--- config.mk ---
export PLATFORM = ihp-sg13g2
export DESIGN_NAME = bus_initiator_flat
export DESIGN_NICKNAME = d
export VERILOG_FILES = /design/src/rtl/bus_initiator_if.sv /design/src/rtl/bus_initiator.sv /design/src/flat_wrapper.sv
export SDC_FILE = /design/constraint.sdc
export NUM_CORES = 1
export LEC_CHECK = 0
export BUFFER_PORTS_ARGS = -buffer_cell sg13g2_buf_2
export CAP_MARGIN = 20
export CELL_PAD_IN_SITES_DETAIL_PLACEMENT = 0
export CELL_PAD_IN_SITES_GLOBAL_PLACEMENT = 1
export CORE_ASPECT_RATIO = 1.4
export CORE_MARGIN = 20
export CORE_UTILIZATION = 41
export CTS_CLUSTER_SIZE = 5
export DETAILED_ROUTE_END_ITERATION = 10
export PLACE_DENSITY_LB_ADDON = 0.05
export SETUP_SLACK_MARGIN = 0.2
export SLEW_MARGIN = 20
export SYNTH_ARGS = -nofsm -noshare
export SYNTH_HDL_FRONTEND = slang
export SYNTH_SLANG_ARGS = --single-unit
--- constraint.sdc ---
create_clock -name clk -period 1.5 [get_ports clk]
set_clock_uncertainty 0.05 [all_clocks]
set_input_delay 0.225 -clock clk [delete_from_list [all_inputs] [get_ports clk]]
set_output_delay 0.225 -clock clk [all_outputs]
set_load 0.02 [all_outputs]
--- src/rtl/bus_initiator_if.sv ---
// Memory-bus signal bundle between a load/store initiator and a waitrequest-stalling slave.
// Handshake: the master holds address/read/write/writedata/byteenable stable while waitrequest is high;
// the transfer completes at the rising edge where waitrequest is low, and readdata is valid in that cycle.
interface bus_initiator_if;
   logic [31:0] address;
   logic        read;
   logic        write;
   logic [31:0] writedata;
   logic [3:0]  byteenable;
   logic        waitrequest;
   logic [31:0] readdata;

   modport master (
      output address, read, write, writedata, byteenable,
      input  waitrequest, readdata
   );

   modport slave (
      input  address, read, write, writedata, byteenable,
      output waitrequest, readdata
   );
endinterface

--- src/rtl/bus_initiator.sv ---
// Turns single core load/store requests into memory-bus transactions with lane steering,
// load extension, alignment checking and an optional stall timeout.
module bus_initiator #(
   parameter int TIMEOUT_CYCLES = 0
) (
   input  logic        clk,
   input  logic        reset_n,
   input  logic        core_req,
   input  logic        core_write,
   input  logic [31:0] core_addr,
   input  logic [1:0]  core_size,
   input  logic        core_signed,
   input  logic [31:0] core_wdata,
   output logic        core_busy,
   output logic        core_done,
   output logic        core_err,
   output logic [31:0] core_rdata,
   output logic        dbg_state,
   bus_initiator_if.master bus
);

   typedef enum logic {IDLE = 1'b0, REQ = 1'b1} state_t;

   // A zero timeout still needs a legal one-bit counter.
   localparam int CW = (TIMEOUT_CYCLES > 0) ? $clog2(TIMEOUT_CYCLES + 1) : 1;
   localparam logic [CW-1:0] T_LAST = CW'((TIMEOUT_CYCLES > 0) ? TIMEOUT_CYCLES - 1 : 0);

   state_t        state;
   logic [CW-1:0] cnt;
   logic [1:0]    lat_lo;
   logic [1:0]    lat_size;
   logic          lat_signed;

   logic          req_ok;
   logic [3:0]    be_n;
   logic [31:0]   wd_n;
   logic [31:0]   rd_shift;
   logic [15:0]   lane_h;
   logic [31:0]   ld_data;

   always_comb begin
      req_ok = 1'b0;
      be_n   = 4'b0000;
      wd_n   = core_wdata;
      case (core_size)
         2'b00: begin
            req_ok = 1'b1;
            be_n   = 4'b0001 << core_addr[1:0];
            wd_n   = {4{core_wdata[7:0]}};
         end
         2'b01: begin
            req_ok = !core_addr[0];
            be_n   = core_addr[1] ? 4'b1100 : 4'b0011;
            wd_n   = {2{core_wdata[15:0]}};
         end
         2'b10: begin
            req_ok = (core_addr[1:0] == 2'b00);
            be_n   = 4'b1111;
         end
         default: req_ok = 1'b0;
      endcase
   end

   // Lane selection uses the request attributes latched on entry to REQ.
   always_comb begin
      rd_shift = bus.readdata >> {lat_lo, 3'b000};
      lane_h   = lat_lo[1] ? bus.readdata[31:16] : bus.readdata[15:0];
      case (lat_size)
         2'b00:   ld_data = lat_signed ? {{24{rd_shift[7]}}, rd_shift[7:0]} : {24'b0, rd_shift[7:0]};
         2'b01:   ld_data = lat_signed ? {{16{lane_h[15]}}, lane_h} : {16'b0, lane_h};
         default: ld_data = bus.readdata;
      endcase
   end

   always_ff @(posedge clk or negedge reset_n) begin
      if (!reset_n) begin
         state          <= IDLE;
         cnt            <= '0;
         lat_lo         <= 2'b00;
         lat_size       <= 2'b00;
         lat_signed     <= 1'b0;
         core_done      <= 1'b0;
         core_err       <= 1'b0;
         core_rdata     <= '0;
         bus.address    <= '0;
         bus.read       <= 1'b0;
         bus.write      <= 1'b0;
         bus.writedata  <= '0;
         bus.byteenable <= '0;
      end else begin
         core_done <= 1'b0;
         core_err  <= 1'b0;
         case (state)
            IDLE: begin
               if (core_req) begin
                  if (req_ok) begin
                     bus.address    <= {core_addr[31:2], 2'b00};
                     bus.byteenable <= be_n;
                     bus.writedata  <= wd_n;
                     bus.read       <= !core_write;
                     bus.write      <= core_write;
                     lat_lo         <= core_addr[1:0];
                     lat_size       <= core_size;
                     lat_signed     <= core_signed;
                     cnt            <= '0;
                     state          <= REQ;
                  end else begin
                     core_err <= 1'b1;
                  end
               end
            end
            REQ: begin
               if (!bus.waitrequest) begin
                  bus.read  <= 1'b0;
                  bus.write <= 1'b0;
                  core_done <= 1'b1;
                  if (bus.read) core_rdata <= ld_data;
                  state <= IDLE;
               end else if ((TIMEOUT_CYCLES > 0) && (cnt == T_LAST)) begin
                  // Abort: the slave never answered; core_rdata keeps its previous load.
                  bus.read  <= 1'b0;
                  bus.write <= 1'b0;
                  core_err  <= 1'b1;
                  state     <= IDLE;
               end else begin
                  cnt <= cnt + CW'(1);
               end
            end
         endcase
      end
   end

   assign core_busy = (state == REQ);
   assign dbg_state = state;

endmodule

--- src/flat_wrapper.sv ---
// flat-port wrapper written by rule: the top's interface ports become plain ports
module bus_initiator_flat 
#(
   parameter int TIMEOUT_CYCLES = 0
)
  (clk, reset_n, core_req, core_write, core_addr, core_size, core_signed, core_wdata, core_busy, core_done, core_err, core_rdata, dbg_state, bus_address, bus_read, bus_write, bus_writedata, bus_byteenable, bus_waitrequest, bus_readdata);
  bus_initiator_if bus_i ();
  input  logic clk;
  input  logic reset_n;
  input  logic core_req;
  input  logic core_write;
  input  logic [31:0] core_addr;
  input  logic [1:0] core_size;
  input  logic core_signed;
  input  logic [31:0] core_wdata;
  output logic core_busy;
  output logic core_done;
  output logic core_err;
  output logic [31:0] core_rdata;
  output logic dbg_state;
  output wire logic [$bits(bus_i.address)-1:0] bus_address;
  output wire logic [$bits(bus_i.read)-1:0] bus_read;
  output wire logic [$bits(bus_i.write)-1:0] bus_write;
  output wire logic [$bits(bus_i.writedata)-1:0] bus_writedata;
  output wire logic [$bits(bus_i.byteenable)-1:0] bus_byteenable;
  input wire logic [$bits(bus_i.waitrequest)-1:0] bus_waitrequest;
  input wire logic [$bits(bus_i.readdata)-1:0] bus_readdata;
  assign bus_address = bus_i.address;
  assign bus_read = bus_i.read;
  assign bus_write = bus_i.write;
  assign bus_writedata = bus_i.writedata;
  assign bus_byteenable = bus_i.byteenable;
  assign bus_i.waitrequest = bus_waitrequest;
  assign bus_i.readdata = bus_readdata;
  bus_initiator #(.TIMEOUT_CYCLES(TIMEOUT_CYCLES)) u_core (.clk(clk), .reset_n(reset_n), .core_req(core_req), .core_write(core_write), .core_addr(core_addr), .core_size(core_size), .core_signed(core_signed), .core_wdata(core_wdata), .core_busy(core_busy), .core_done(core_done), .core_err(core_err), .core_rdata(core_rdata), .dbg_state(dbg_state), .bus(bus_i));
endmodule
--- ihp-sg13g2_excerpts/config.mk ---
# From ihp-sg13g2/config.mk (excerpt)
# The design's config.mk overrides what is set with ?=.
export DONT_USE_CELLS += \
sg13g2_lgcp_1 \
sg13g2_sighold \
sg13g2_slgcp_1 \
sg13g2_dfrbp_2
export MIN_ROUTING_LAYER    ?= Metal2
export MAX_ROUTING_LAYER    ?= Metal5
--- ihp-sg13g2_excerpts/tech.lef ---
# From ihp-sg13g2/lef/sg13g2_tech.lef (excerpt)
LAYER Metal1
  TYPE ROUTING ;
  DIRECTION HORIZONTAL ;
  PITCH 0.42 ;
  WIDTH 0.16 ;
END Metal1
LAYER Metal2
  TYPE ROUTING ;
  DIRECTION VERTICAL ;
  PITCH 0.48 ;
  WIDTH 0.20 ;
END Metal2
LAYER Metal3
  TYPE ROUTING ;
  DIRECTION HORIZONTAL ;
  PITCH 0.42 ;
  WIDTH 0.20 ;
END Metal3
LAYER Metal4
  TYPE ROUTING ;
  DIRECTION VERTICAL ;
  PITCH 0.48 ;
  WIDTH 0.20 ;
END Metal4
LAYER Metal5
  TYPE ROUTING ;
  DIRECTION HORIZONTAL ;
  PITCH 0.42 ;
  WIDTH 0.20 ;
END Metal5
# From ihp-sg13g2/lef/sg13g2_stdcell.lef (excerpt)
SITE CoreSite
  CLASS CORE ;
  SIZE 0.48 BY 3.78 ;
END CoreSite
--- ihp-sg13g2_excerpts/setRC.tcl ---
# From ihp-sg13g2/setRC.tcl (excerpt)
# kohm/um and pF/um, for estimates until the routed wires are extracted.
set_layer_rc -layer Metal2 -resistance 2.53519E-03 -capacitance 1.69121E-04
set_layer_rc -layer Metal3 -resistance 1.54329E-03 -capacitance 1.82832E-04
set_layer_rc -layer Metal4 -resistance 6.31424E-04 -capacitance 1.66454E-04
set_layer_rc -layer Metal5 -resistance 6.84051E-04 -capacitance 8.57431E-05
set_wire_rc -signal -resistance 2.07259E-03 -capacitance 1.73072E-04
set_wire_rc -clock -resistance 2.48603E-03 -capacitance 1.44812E-04
--- ihp-sg13g2_excerpts/cells.lib ---
/* Excerpt of the cell library that the flow read, with its values unchanged. Cells: for some kinds
   of gate, the type with the most instances after synthesis of the first run. It also covers part
   of the worst setup path after layout of the first run. Delay tables are given for some arcs of
   that path. Where several tables fit an arc's edges, the slowest sets its delay; tables that set
   no delay on this path are left out. Everything else is left out. */
/* ihp-sg13g2/lib/sg13g2_stdcell_typ_1p20V_25C.lib */
library (sg13g2_stdcell_typ_1p20V_25C) {
  delay_model : table_lookup;
  capacitive_load_unit (1,pf);
  leakage_power_unit : "1pW";
  time_unit : "1ns";
  voltage_unit : "1V";
  nom_temperature : 25;
  nom_voltage : 1.2;
  operating_conditions (sg13g2_stdcell_typ_1p20V_25C) {
    process : 1;
    temperature : 25;
    voltage : 1.2;
  }
  lu_table_template (TIMING_DELAY_7x7ds1) {
    variable_1 : input_net_transition;
    variable_2 : total_output_net_capacitance;
  }
  cell (sg13g2_a22oi_1) {
    area : 10.8486;
    cell_leakage_power : 138.865;
    pin (Y) {
      direction : "output";
      function : "!((A1*A2)+(B1*B2))";
    }
    pin (A1) {
      direction : "input";
      capacitance : 0.00310361;
    }
    pin (A2) {
      direction : "input";
      capacitance : 0.00309569;
    }
    pin (B1) {
      direction : "input";
      capacitance : 0.00303787;
    }
    pin (B2) {
      direction : "input";
      capacitance : 0.00301539;
    }
  }
  cell (sg13g2_dfrbpq_1) {
    area : 48.9888;
    cell_leakage_power : 510.516;
    pin (Q) {
      direction : "output";
      function : "IQ";
    }
    pin (CLK) {
      direction : "input";
      capacitance : 0.00276968;
    }
    pin (D) {
      direction : "input";
      capacitance : 0.00141962;
    }
    pin (RESET_B) {
      direction : "input";
      capacitance : 0.00508666;
    }
    ff (IQ,IQN) {
      clear : "RESET_B'";
      clocked_on : "CLK";
      next_state : "D";
    }
  }
  cell (sg13g2_mux2_1) {
    area : 18.144;
    cell_leakage_power : 246.339;
    pin (X) {
      direction : "output";
      function : "(!S*A0)+(S*A1)";
      timing () {
        related_pin : "S";
        timing_sense : negative_unate;
        timing_type : combinational;
        when : "(A0 * !A1)";
        cell_fall (TIMING_DELAY_7x7ds1) {
          index_1 ("0.0186, 0.0966, 0.174, 0.3294, 0.6408, 1.263, 2.5074");
          index_2 ("0.001, 0.0234, 0.039, 0.0648, 0.108, 0.18, 0.3");
          values ( \
            "0.138607, 0.204684, 0.240811, 0.299048, 0.395457, 0.555442, 0.821987", \
            "0.171992, 0.237997, 0.274246, 0.332492, 0.428918, 0.58914, 0.855724", \
            "0.193266, 0.259153, 0.295551, 0.353757, 0.450214, 0.610351, 0.876965", \
            "0.223782, 0.289763, 0.326061, 0.384371, 0.480781, 0.640974, 0.90745", \
            "0.268417, 0.334422, 0.370815, 0.429111, 0.525507, 0.685743, 0.952196", \
            "0.330238, 0.396961, 0.433315, 0.491585, 0.588106, 0.748273, 1.01484", \
            "0.412935, 0.481315, 0.517845, 0.576458, 0.672935, 0.833431, 1.0999" \
          );
        }
      }
    }
    pin (A0) {
      direction : "input";
      capacitance : 0.00278055;
    }
    pin (A1) {
      direction : "input";
      capacitance : 0.00288461;
    }
    pin (S) {
      direction : "input";
      capacitance : 0.00505031;
    }
  }
  cell (sg13g2_nand2_1) {
    area : 7.2576;
    cell_leakage_power : 81.2456;
    pin (Y) {
      direction : "output";
      function : "!(A*B)";
    }
    pin (A) {
      direction : "input";
      capacitance : 0.00288593;
    }
    pin (B) {
      direction : "input";
      capacitance : 0.00297812;
    }
  }
  cell (sg13g2_o21ai_1) {
    area : 9.072;
    cell_leakage_power : 126.64;
    pin (Y) {
      direction : "output";
      function : "!((A1+A2)*B1)";
      timing () {
        related_pin : "A1";
        timing_sense : negative_unate;
        timing_type : combinational;
        cell_rise (TIMING_DELAY_7x7ds1) {
          index_1 ("0.0186, 0.0966, 0.174, 0.3294, 0.6408, 1.263, 2.5074");
          index_2 ("0.001, 0.0234, 0.039, 0.0648, 0.108, 0.18, 0.3");
          values ( \
            "0.0668415, 0.223627, 0.330984, 0.508018, 0.804765, 1.29807, 2.12143", \
            "0.0953483, 0.256032, 0.363672, 0.540956, 0.837477, 1.33134, 2.15476", \
            "0.113884, 0.283765, 0.391799, 0.569293, 0.86581, 1.36012, 2.18272", \
            "0.14018, 0.334521, 0.447091, 0.626565, 0.923634, 1.41808, 2.24234", \
            "0.177062, 0.419033, 0.545726, 0.737104, 1.04045, 1.5361, 2.35958", \
            "0.230108, 0.545586, 0.69841, 0.92049, 1.25197, 1.76604, 2.59242", \
            "0.311662, 0.729801, 0.929623, 1.20332, 1.59581, 2.17108, 3.04503" \
          );
        }
      }
    }
    pin (A1) {
      direction : "input";
      capacitance : 0.00337155;
    }
    pin (A2) {
      direction : "input";
      capacitance : 0.0033406;
    }
    pin (B1) {
      direction : "input";
      capacitance : 0.00320963;
    }
  }
}
== Word-level counts from Yosys, hierarchy flattened ==
Index checks and enable logic that the tools add are counted.

* Flip-flop bits (word level): 108
* Bits of input ports: 104
* Logic and storage cells: 54

* Shift operators: 2
* Bitwise gates (word level): 2
* Muxes and demuxes: 24
* Eq/ne operators: 6
* Reductions and logical operators: 8

{| class="wikitable"
|+ Operators by type and width
! cell !! number
|-
| $pmux W32 S2 || 2
|-
| $mux W32 || 2
|-
| $shr A32 B5 Y8 || 1
|-
| $mux W16 || 1
|-
| $mux W1 || 13
|-
| $pmux W4 S3 || 1
|-
| $reduce_and A3 Y1 || 3
|-
| $logic_not A2 Y1 || 3
|-
| $pmux W1 S2 || 3
|-
| $eq A2 B1 Y1 const B || 2
|-
| $mux W4 || 1
|-
| $ne A2 B2 Y1 const B || 2
|-
| $shl A1 B2 Y4 const A || 1
|-
| $pmux W1 S3 || 1
|-
| $eq A2 B2 Y1 const B || 1
|-
| $logic_not A1 Y1 || 2
|-
| $ne A2 B1 Y1 const B || 1
|-
| $not A1 Y1 || 2
|}

== Longest topological paths before layout ==
Gate-level depths: netlist of the first run.

* Word-level depth: 5
* Depth in mapped cells: 8

== Worst setup path before layout of the first run ==
OpenSTA, ideal clock, no wires.

* Path type: flip-flop to flip-flop
* From: register u_core.state (netlist: u_core.core_busy)
* To: register u_core.core_rdata[20]
* Setup slack: 432 ps
* Period minus slack after synthesis: 1068 ps
* Arrival time: 896 ps
* Cell stages (with the launch flop): 7
* Buffers on the path: 2
* Cell sequence: dfrbpq_1 nor2b_2 and3_1 nand4_1 buf_4 buf_16 nand4_1

* Cells in the longest elaborated chain, start to end: 1

{| class="wikitable"
|+ RTL lines
! what !! line !! RTL
|-
| start, declared || bus_initiator.sv:28 || <nowiki>state_t state;</nowiki>
|-
| start signal, assigned || bus_initiator.sv:77 || <nowiki>state <= IDLE;</nowiki>
|-
| start signal, assigned || bus_initiator.sv:106 || <nowiki>state <= REQ;</nowiki>
|-
| start signal, assigned || bus_initiator.sv:118 || <nowiki>state <= IDLE;</nowiki>
|-
| $reduce_and A3 Y1 (no source line) || -- ||
|-
| end signal, assigned || bus_initiator.sv:117 || <nowiki>if (bus.read) core_rdata <= ld_data;</nowiki>
|-
| end, declared || bus_initiator.sv:17 || <nowiki>output logic [31:0] core_rdata,</nowiki>
|}

No other way between the ends.
A chain may end at the register's enable or synchronous reset.

== Worst setup path after layout of the first run ==
* From: register u_core.lat_lo[0]
* To: register u_core.core_rdata[11]

* Cells in the longest elaborated chain, start to end: 3

{| class="wikitable"
|+ RTL lines
! what !! line !! RTL
|-
| start, declared || bus_initiator.sv:30 || <nowiki>logic [1:0] lat_lo;</nowiki>
|-
| start signal, assigned || bus_initiator.sv:102 || <nowiki>lat_lo <= core_addr[1:0];</nowiki>
|-
| $shr A32 B5 Y8 || bus_initiator.sv:66 || <nowiki>rd_shift = bus.readdata >> {lat_lo, 3'b000};</nowiki>
|-
| $mux W32 || bus_initiator.sv:69 || <nowiki>2'b00: ld_data = lat_signed ? {{24{rd_shift[7]}}, rd_shift[7:0]} : {24'b0, rd_shift[7:0]};</nowiki>
|-
| $pmux W32 S2 || bus_initiator.sv:68 || <nowiki>case (lat_size)</nowiki>
|}

No other way between the ends.

== Cells and area after synthesis of the first run, for the excerpt's cell types ==
{| class="wikitable"
|+ Cells by type
! cell !! number !! area (um^2)
|-
| dfrbpq_1 || 108 || 5290.8
|-
| mux2_1 || 73 || 1324.5
|-
| nand2_1 || 42 || 304.8
|-
| o21ai_1 || 38 || 344.7
|-
| a22oi_1 || 22 || 238.7
|-
| other types (27) || 196 || 2148.2
|-
| all cells || 479 || 9651.8
|}

== Cell delays on the worst setup path of the routed design of the first run ==
Extracted parasitics: loads include the wires, and delays are computed at the effective capacitance, not at the whole load.

* Path type: flip-flop to flip-flop
* Clock arrival at the launching flip-flop: 0.2910 ns

{| class="wikitable"
|+ Arcs
! cell !! pins !! edge in and out !! input wire delay (ns) !! slew at the input (ns) !! load (pF) !! arc delay (ns) !! arrival at the output (ns)
|-
| dfrbpq_1 || CLK to Q || rise to rise || 0.0000 || 0.0282 || 0.0234 || 0.2261 || 0.5171
|-
| mux2_1 || S to X || rise to fall || 0.0004 || 0.1010 || 0.0050 || 0.1848 || 0.7023
|-
| and4_1 || D to X || fall to fall || 0.0000 || 0.0402 || 0.0093 || 0.1086 || 0.8109
|-
| o21ai_1 || A1 to Y || fall to rise || 0.0001 || 0.0414 || 0.0411 || 0.3544 || 1.1654
|-
| a22oi_1 || B1 to Y || rise to fall || 0.0012 || 0.4241 || 0.0064 || 0.1510 || 1.3176
|}

* Arrival time: 1.3177 ns
* Data required time: 1.5990 ns
* Setup slack: 0.2813 ns

==> flow_summary_export.csv, run 1 <==
group,metric,value,unit
sta,setup_violations,0,
clock_network,clockRootBuffer,"buf_8",
route,first_iter_violations,201,
clock_network,clk_pin_slew,30,ps
logic_synthesis,yosysWarnings,1,
worst_setup_path,cp_cell_sequence,"mux2_1 > and4_1 > o21ai_1 > a22oi_1",
logic_synthesis,synth_area,0.00965,mm2
layout,final_common_cell,"buf_2",
hold_path,hp-class,"input pin to register",
worst_setup_path,cp.buffers_inverters,0,
sta,finalCritPeriodShare,81.2,%
worst_setup_path,arrival,1320,ps
route,antenna_left,0,
placed_design,portBuffers,207,
worst_setup_path,critPathSlowestCell,"o21ai_1",
placed_design,place_ws,213,ps
placed_design,place_hpwl,20400,um
logic_synthesis,yosysTopAreaCellShare,54.8,%
clock_network,cts_buffer_depth,2,
route,wl_metal3,11000,um
grt,antenna_found_initial,0,
floorplanning,die_w,170,um
pwr,power_density,835,mW/mm2
clock_network,cts_sinks,108,
layout,drive_above_1_share,33.6,%
outcome,status,"complete, but fails checks",
logic_synthesis,ys_seq_area_share,54.8,%
layout,layout_common_cells,"buf_2 (218), dfrbpq_1 (108), mux2_1 (73)",
sta,fmax,821,MHz
sta,drv_fanout,1,
route,metal4RoutedLength,281,um
placed_design,dp_cells,726,
layout,area_delta_synth_final,27.7,%
route,avgRoutedWirePerCell,32.0,um
floorplanning,die_area,0.0376,mm2
worst_setup_path,critical-path-top-delay-family,"compound AO/OA/AOI/OAI gates",
route,drt_wl_total,23900,um
layout,fin_cells,748,
floorplanning,num_rows,47,
pwr,p_leak,739,nW
floorplanning,start_util,42.1,%
clock_network,insertion_delay,290,ps
clock_network,numCtsBuffers,17,
grt,grt_pass1_vias,4683,
logic_synthesis,synth-seq-cells,108,
worst_setup_path,critical_path_peak_fanout,8,
sta,finalHoldViolCount,0,
logic_synthesis,synth.largest_area_cell,"dfrbpq_1",
worst_setup_path,r2r_slack,280,ps
sta,rsz0062_at_grt,"true",
worst_setup_path,critPathCaptureType,"register",
sta,setup_tns,0,ps
floorplanning,taps,0,
route,drc,0,
clock_network,cts_tree,"done",
layout,fin_nets,850,
route,wl_metal2,12600,um
logic_synthesis,synth_cell_type_count,32,
worst_setup_path,required,1600,ps
sta,finalMaxSlewViolations,0,
layout,num_antenna_cells,0,
clock_network,ctsHoldBuffers,0,
logic_synthesis,synth_area_leaders,"dfrbpq_1 (55%), mux2_1 (14%), o21ai_1 (3.6%), nand2_1 (3.2%), buf_8 (2.9%)",
grt,track_usage,8.51,%
sta,tightest_slew,424,ps
logic_synthesis,synth_flop_cell,"dfrbpq_1",
outcome,violations,"max-fanout violations",
run,cap_violations,0,
worst_setup_path,max_stage_delay,350,ps
logic_synthesis,synth.avg_cell_area,20.2,um2
logic_synthesis,syn-instance-count,479,
floorplanning,die-height,222,um
pwr,power,10.3,mW
route,via_count,4406,
floorplanning,core_area,0.0229,mm2
worst_setup_path,cp-start-kind,"register",
route,vias_per_cell,5.89,
sta,post-route-min-period,1220,ps
placed_design,gp_congestion,0.592,
grt,grt_pass1_wl,34800,um
sta,timing.slew.headroom,83.1,%
sta,fin_ws,281,ps
floorplanning,io-pin-count,210,
grt,grt_overflow_total,0,
grt,grt_max_degree,17,
worst_setup_path,crit_type,"register to register",
route,firstDrtPassIters,4,
pwr,irDropWorstVdd,11.9,mV
clock_network,htree_levels,4,
-- flip-flops by register name, summed over array words and instances (netlist names) --
register,flops
u_core.lat_size,2
u_core.core_busy,1
u_core.bus.write,1
u_core.bus.byteenable,4
u_core.lat_lo,2
u_core.bus.writedata,32
u_core.bus.read,1
u_core.core_err,1
u_core.core_rdata,32
u_core.core_done,1
u_core.lat_signed,1
u_core.bus.address,30
-- where the power goes --
part / total, mW / switching, mW / internal [mW]
registers: 5.44 / 0.331 / 5.11
logic: 2.43 / 1.35 / 1.09
clock network: 2.42 / 0.815 / 1.60
-- cell usage after synthesis (2+ instances only) --
cell	n
nor2b_2	3
buf_1	13
nand3b_1	2
mux2_1	73
nand2_1	42
nor2b_1	13
nand3_1	17
nor3_2	2
o21ai_1	38
a221oi_1	9
and2_1	17
buf_2	8
a21oi_1	20
nand4_1	17
nor2_1	13
inv_1	20
a21o_1	10
buf_8	12
dfrbpq_1	108
buf_4	7
buf_16	3
a22oi_1	22
-- cell type report --
type,count,area (um2)
fillers,1324,10600
inverters,22,127
flip-flops and latches,108,5290
clock inverters,4,21.8
repair buffers,290,2580
tie cells,2,14.5
clock buffers,17,749
multi-input cells,305,3540
-- logic make-up (layout without fill, tap and decap cells) --
logic type             count (synthesis)  in the layout  share of synthesized area [%]
AOI/OAI and AO/OA                    100            100                           10.7
other                                  1              2                         0.0752
and+or+nand+nor                      132            132                           12.2
muxes                                 73             73                           13.7
buffers and inverters                 65            333                           8.44
DFF                                  108            108                           54.8
-- metal layers --
| layer | track usage [%] | up-vias | share of wire, % |
|---|---|---|---|
| Metal2 | 21.1 | 2045 | 53 |
| Metal1 | - | 2314 | - |
| Metal5 | 0 | - | 0 |
| Metal4 | 0 | 0 | 1.2 |
| Metal3 | 13.8 | 47 | 46 |
-- worst reg2reg max path, stage by stage, from the launching register on --
cell and delay (ps):
dfrbpq_1 230, mux2_1 190, and4_1 110, o21ai_1 350, a22oi_1 150
-- path summary, 6_finish.rpt --
| check | end | depth (start not counted) | from |
|---|---|---|---|
| max in group asynchronous | u_core.core_rdata[11] | 3 | reset_n |
| worst min-delay path | u_core.bus.read | 2 | core_write |
| worst min register to register | u_core.bus.writedata[17] | 2 | u_core.bus.writedata[17] |
| worst max-delay path | u_core.core_rdata[11] | 4 | u_core.lat_lo[0] |
| min in group asynchronous | u_core.bus.writedata[27] | 1 | reset_n |
| worst max register to register | u_core.core_rdata[11] | 4 | u_core.lat_lo[0] |
-- timing repair --
item,in CTS,in global routing
endpoints found under the hold margin,0,0
setup buffers,0,1
endpoints found under the setup margin,0,13
gates resized for setup,0,3
-- metrics by stage --
step	utilization (%)	hold WS, ps	area, um2
2_1_floorplan	-	241	9660
3_3_place_gp	50.3	224	11500
3_5_place_dp	50.3	229	11500
4_1_cts	53.7	17.2	12300
5_1_grt	53.7	15.9	12300
6_report	53.7	32.3	12300
(Power assumes the default switching activity.)
==> run 2, diff against run 1 <==
==> constraint.sdc (replaced) <==
create_clock -name clk -period 1.2 [get_ports clk]
set_clock_uncertainty 0.05 [all_clocks]
set_input_delay 0.18 -clock clk [delete_from_list [all_inputs] [get_ports clk]]
set_output_delay 0.18 -clock clk [all_outputs]
set_load 0.02 [all_outputs]
==> run 2 against run 1 <==
Net effect: the flow still finishes with violations (max-fanout violations); sequential share of layout area decreased by 1.6 points; power increased by 28%; combinational power increased by 30%; final cell count increased by 4.5%; worst setup slack got worse by 150 ps; critical path type unchanged; highest routed layer unchanged.
==> flow_summary_export.csv, run 2 (synthesis gave the netlist of run 1 again) <==
group,metric,value,unit
floorplanning,die_area,0.0376,mm2
floorplanning,core_area,0.0229,mm2
clock_network,clk_pin_slew,30,ps
worst_setup_path,crit_type,"register to register",
outcome,violations,"max-fanout violations",
sta,finalCritPeriodShare,89.2,%
layout,largestRegisters,"u_core.bus.writedata (32), u_core.core_rdata (32), u_core.bus.address (30)",
worst_setup_path,required,1320,ps
clock_network,cts_tree,"done",
grt,grt_pass1_wl,34700,um
route,metal4RoutedLength,459,um
grt,grt_pass1_vias,4743,
worst_setup_path,r2r_end,"u_core.core_rdata[7]",
clock_network,cts_buffer_depth,2,
layout,multiInputGateArea,0.00355,mm2
route,via_count,4467,
route,drt_wl_total,23900,um
floorplanning,die-height,222,um
floorplanning,num_rows,47,
sta,post-route-min-period,1070,ps
placed_design,dp_cells,733,
grt,grt_max_degree,17,
layout,num_antenna_cells,0,
pwr,power_density,1030,mW/mm2
pwr,p_leak,728,nW
layout,fin_nets,873,
clock_network,insertion_delay,300,ps
route,wl_metal3,10800,um
floorplanning,die_w,170,um
route,first_iter_violations,228,
layout,design_area,0.0128,mm2
pwr,irDropWorstVdd,13.5,mV
grt,track_usage,8.48,%
outcome,status,"complete, but fails checks",
worst_setup_path,critPathCaptureType,"register",
layout,drive_above_1_share,36.8,%
layout,final_common_cell,"buf_2",
worst_setup_path,r2r_slack,130,ps
sta,timing.slew.headroom,90.7,%
placed_design,portBuffers,207,
worst_setup_path,rr_startpoint,"u_core.lat_lo[0]",
run,cap_violations,0,
clock_network,htree_levels,4,
sta,tightest_slew,232,ps
hold_path,hold_depth,2,
route,vias_per_cell,5.71,
layout,area_delta_synth_final,32.7,%
worst_setup_path,worstRegToRegCells,6,
sta,finalMaxSlewViolations,0,
clock_network,numCtsBuffers,17,
sta,fin_hold_ws,24.7,ps
clock_network,clockRootBuffer,"buf_8",
clock_network,cts_sinks,108,
route,firstDrtPassIters,4,
sta,rsz0062_at_grt,"true",
layout,nFillCells,1264,
route,avgRoutedWirePerCell,30.5,um
grt,grt_overflow_total,0,
route,top_layer,"Metal4",
worst_setup_path,cp-start-kind,"register",
hold_path,hp-class,"input pin to register",
worst_setup_path,arrival,1190,ps
layout,layout_common_cells,"buf_2 (235), dfrbpq_1 (103), mux2_1 (73)",
hold_path,hold_end,"u_core.bus.address[20]",
sta,setup_violations,0,
hold_path,hold_start,"core_addr[20]",
route,wl_metal2,12700,um
sta,setup_tns,0,ps
layout,fin_cells,782,
sta,finalHoldViolCount,0,
worst_setup_path,critical_path_peak_fanout,4,
placed_design,place_area,0.0117,mm2
placed_design,gp_congestion,0.584,
grt,antenna_found_initial,0,
route,drc,0,
floorplanning,taps,0,
layout,finish.utilization,55.9,%
sta,fmax,934,MHz
sta,drv_fanout,1,
floorplanning,start_util,42.1,%
floorplanning,io-pin-count,210,
layout,register_area,0.00530,mm2
route,antenna_left,0,
placed_design,place_hpwl,20000,um
==> run 2: power by group <==
part / total [mW] / switching, mW / internal, mW
clock: 3.17 / 1.06 / 2.11
sequential: 6.81 / 0.415 / 6.39
combinational: 3.17 / 1.70 / 1.47
==> run 2: worst max-delay path by stage <==
stage,from,end,slack (ps)
6_report,u_core.lat_lo[0],u_core.core_rdata[7],130
5_1_grt,u_core.lat_lo[0],u_core.core_rdata[16],70
4_1_cts,u_core.lat_lo[0],u_core.core_rdata[16],140
3_5_place_dp,u_core.lat_lo[0],u_core.core_rdata[10],-10
3_3_place_gp,core_size[1],u_core.bus.writedata[16],30
2_1_floorplan,u_core.lat_size[1],u_core.core_rdata[26],190
==> run 2: final cells by class <==
cell class | instances | area share, %
sequential | 108 | 41.4
inverter | 22 | 0.991
clock inverter | 4 | 0.170
timing repair buffer | 313 | 23.2
multi-input combinational | 305 | 27.7
tie | 2 | 0.113
clock buffer | 28 | 6.47
==> run 2: through the flow <==
stage / total power [mW] / setup WS, ps
global placement: 9.90 / 27.1
CTS: 13.2 / 141
floorplan: 8.57 / 192
finish: 13.1 / 130
global route: 13.7 / 71.6
detailed placement: 9.96 / -13.7
==> run 2: what timing repair did <==
item / 4_1_cts / 5_1_grt
pin swaps: 5 / 20
endpoints found under the setup margin: 43 / 72
setup buffers: 8 / 6
hold buffers: 3 / 0
resized for setup: 17 / 21
endpoints found under the hold margin: 3 / 0
==> run 2: critical path: stages (launching register included) <==
cell and delay, ps:
dfrbpq_2 200, buf_1 80, nor2b_2 160, buf_2 120, mux2_1 150, o21ai_1 90, a221oi_1 90
==> run 2: per-layer routing <==
layer	vias up	global-route usage, %
Metal5	-	0
Metal2	2029	21.7
Metal3	71	13.2
Metal1	2367	-
Metal4	0	0.110
==> run 3, diff against run 2 <==
--- a/config.mk
+++ b/config.mk
@@ -5,9 +5,10 @@
 export SDC_FILE = /design/constraint.sdc
 export NUM_CORES = 1
 export LEC_CHECK = 0
+export ABC_CLOCK_PERIOD_IN_PS = 1200
 export BUFFER_PORTS_ARGS = -buffer_cell sg13g2_buf_2
 export CAP_MARGIN = 20
-export CELL_PAD_IN_SITES_DETAIL_PLACEMENT = 0
+export CELL_PAD_IN_SITES_DETAIL_PLACEMENT = 1
 export CELL_PAD_IN_SITES_GLOBAL_PLACEMENT = 1
 export CORE_ASPECT_RATIO = 1.4
 export CORE_MARGIN = 20
==> run 3 against run 2 <==
Net effect: the flow still finishes with violations (max-fanout violations); power rose by 0.52%; worst hold slack better by 0.54 ps; fmax increased by 0.70%; clock-buffer cell count unchanged; routed wire length grew 7.1%; via count grew 3.1%; largest power group unchanged; highest routed layer unchanged.
==> flow_summary_export.csv, run 3 (synthesis gave the netlist of run 1 again) <==
group,metric,value,unit
floorplanning,die_w,170,um
clock_network,cts_buffer_depth,2,
worst_setup_path,max_stage_delay,200,ps
sta,finalCritPeriodShare,88.6,%
floorplanning,die_area,0.0376,mm2
floorplanning,io-pin-count,210,
sta,drv_fanout,1,
clock_network,numCtsBuffers,17,
clock_network,cts_tree,"done",
floorplanning,taps,0,
pwr,switching_power,3.23,mW
grt,grt_pass1_wl,36700,um
placed_design,place_hpwl,21000,um
route,via_count,4607,
layout,finish.utilization,56.5,%
worst_setup_path,cp.buffers_inverters,2,
grt,grt_overflow_total,0,
pwr,irDropWorstVdd,15.8,mV
floorplanning,die-height,222,um
worst_setup_path,critical-path-top-delay-family,"buffers and inverters",
layout,drive_above_1_share,37.1,%
clock_network,clk_pin_slew,30,ps
pwr,power,13.2,mW
layout,largestRegisters,"u_core.bus.writedata (32), u_core.core_rdata (32), u_core.bus.address (30)",
sta,post-route-min-period,1060,ps
worst_setup_path,r2r_slack,140,ps
grt,track_usage,8.96,%
route,drc,0,
placed_design,gp_congestion,0.584,
layout,layout_common_cells,"buf_2 (239), dfrbpq_1 (103), mux2_1 (73)",
floorplanning,num_rows,47,
layout,area_delta_synth_final,34.4,%
pwr,p_leak,650,nW
worst_setup_path,critical_path_peak_fanout,8,
worst_setup_path,critPathCaptureType,"register",
clock_network,clockRootBuffer,"buf_8",
route,avgRoutedWirePerCell,32.4,um
clock_network,cts_sinks,108,
pwr,p_sw_share,24.5,%
route,vias_per_cell,5.85,
layout,fin_nets,879,
hold_path,hp-class,"input pin to register",
sta,setup_tns,0,ps
worst_setup_path,critPathSlowestCell,"dfrbpq_2",
sta,setup_violations,0,
sta,finalHoldViolCount,0,
grt,grt_pass1_vias,4902,
route,drt_wl_total,25600,um
sta,finalMaxSlewViolations,0,
outcome,violations,"max-fanout violations",
clock_network,insertion_delay,290,ps
layout,num_antenna_cells,0,
sta,tightest_slew,241,ps
outcome,status,"complete, but fails checks",
grt,antenna_found_initial,0,
placed_design,portBuffers,207,
pwr,p_seq_share,51.7,%
sta,rsz0062_at_grt,"true",
sta,timing.slew.headroom,90.4,%
worst_setup_path,required,1320,ps
pwr,power_density,1020,mW/mm2
worst_setup_path,arrival,1180,ps
worst_setup_path,cp_cell_sequence,"mux2_1 > and4_1 > buf_2 > o21ai_1 > buf_4 > a22oi_1",
route,antenna_left,0,
route,firstDrtPassIters,4,
sta,fmax,941,MHz
grt,grt_max_degree,17,
floorplanning,start_util,42.1,%
worst_setup_path,cp-start-kind,"register",
layout,final_common_cell,"buf_2",
pwr,intPower,9.98,mW
floorplanning,core_area,0.0229,mm2
clock_network,htree_levels,4,
worst_setup_path,crit_type,"register to register",
route,first_iter_violations,216,
pwr,pwr-share-comb,24.4,%
run,cap_violations,0,
pwr,clockPowerShare,24.0,%
[run 3: worst reg2reg max path: stages (launching register included)]
cell	delay, ps
dfrbpq_2	200
mux2_1	170
and4_1	90
buf_2	80
o21ai_1	120
buf_4	150
a22oi_1	70
[run 3: power by group through the flow]
stage                     Clock, mW  Sequential [mW]  Combinational (mW)
final                          3.17             6.83                3.22
after global routing           3.36             6.93                3.47
after CTS                      3.23             6.84                3.19
after detailed placement          0             6.86                3.14
after global placement            0             6.84                3.06
after floorplan                   0             7.38                1.19
[run 3: per-layer routing]
metal   wire, um  GRT usage, %
Metal2     14000          23.1
Metal3     11200          13.7
Metal4       338         0.110
Metal5         0             0
[run 3: final timing paths]
check	from	endpoint	cells past startpoint
max in group asynchronous	reset_n	u_core.core_rdata[29]	3
min	core_size[1]	u_core.core_err	3
min reg2reg	u_core.bus.writedata[8]	u_core.bus.writedata[8]	2
max reg2reg	u_core.lat_lo[0]	u_core.core_rdata[10]	6
max	u_core.lat_lo[0]	u_core.core_rdata[10]	6
min in group asynchronous	reset_n	u_core.bus.byteenable[3]	1
[run 3: area by class of cell]
cell class / count / area (um2)
timing repair buffer: 319 / 3130
clock inverter: 4 / 21.8
clock buffer: 28 / 829
sequential: 108 / 5300
inverter: 22 / 127
tie: 2 / 14.5
fill: 1503 / 9970
multi-input combinational: 305 / 3550
[run 3: repair_timing]
action,CTS,global route
setup endpoints to repair,37,65
hold buffers,2,13
gates cloned,0,0
setup buffers,5,3
hold endpoints to repair,2,13
pin swaps,13,9
gates resized for setup,19,22
[run 3: stage by stage]
step	area, um2	instances	setup WS, ps	hold slack, ps
floorplan	9670	480	192	196
global placement	11700	733	27.1	220
detailed placement	11700	733	-8.07	231
CTS	12700	772	152	0.0986
global route	13000	788	78.4	-1.12
finish	13000	788	137	25.2
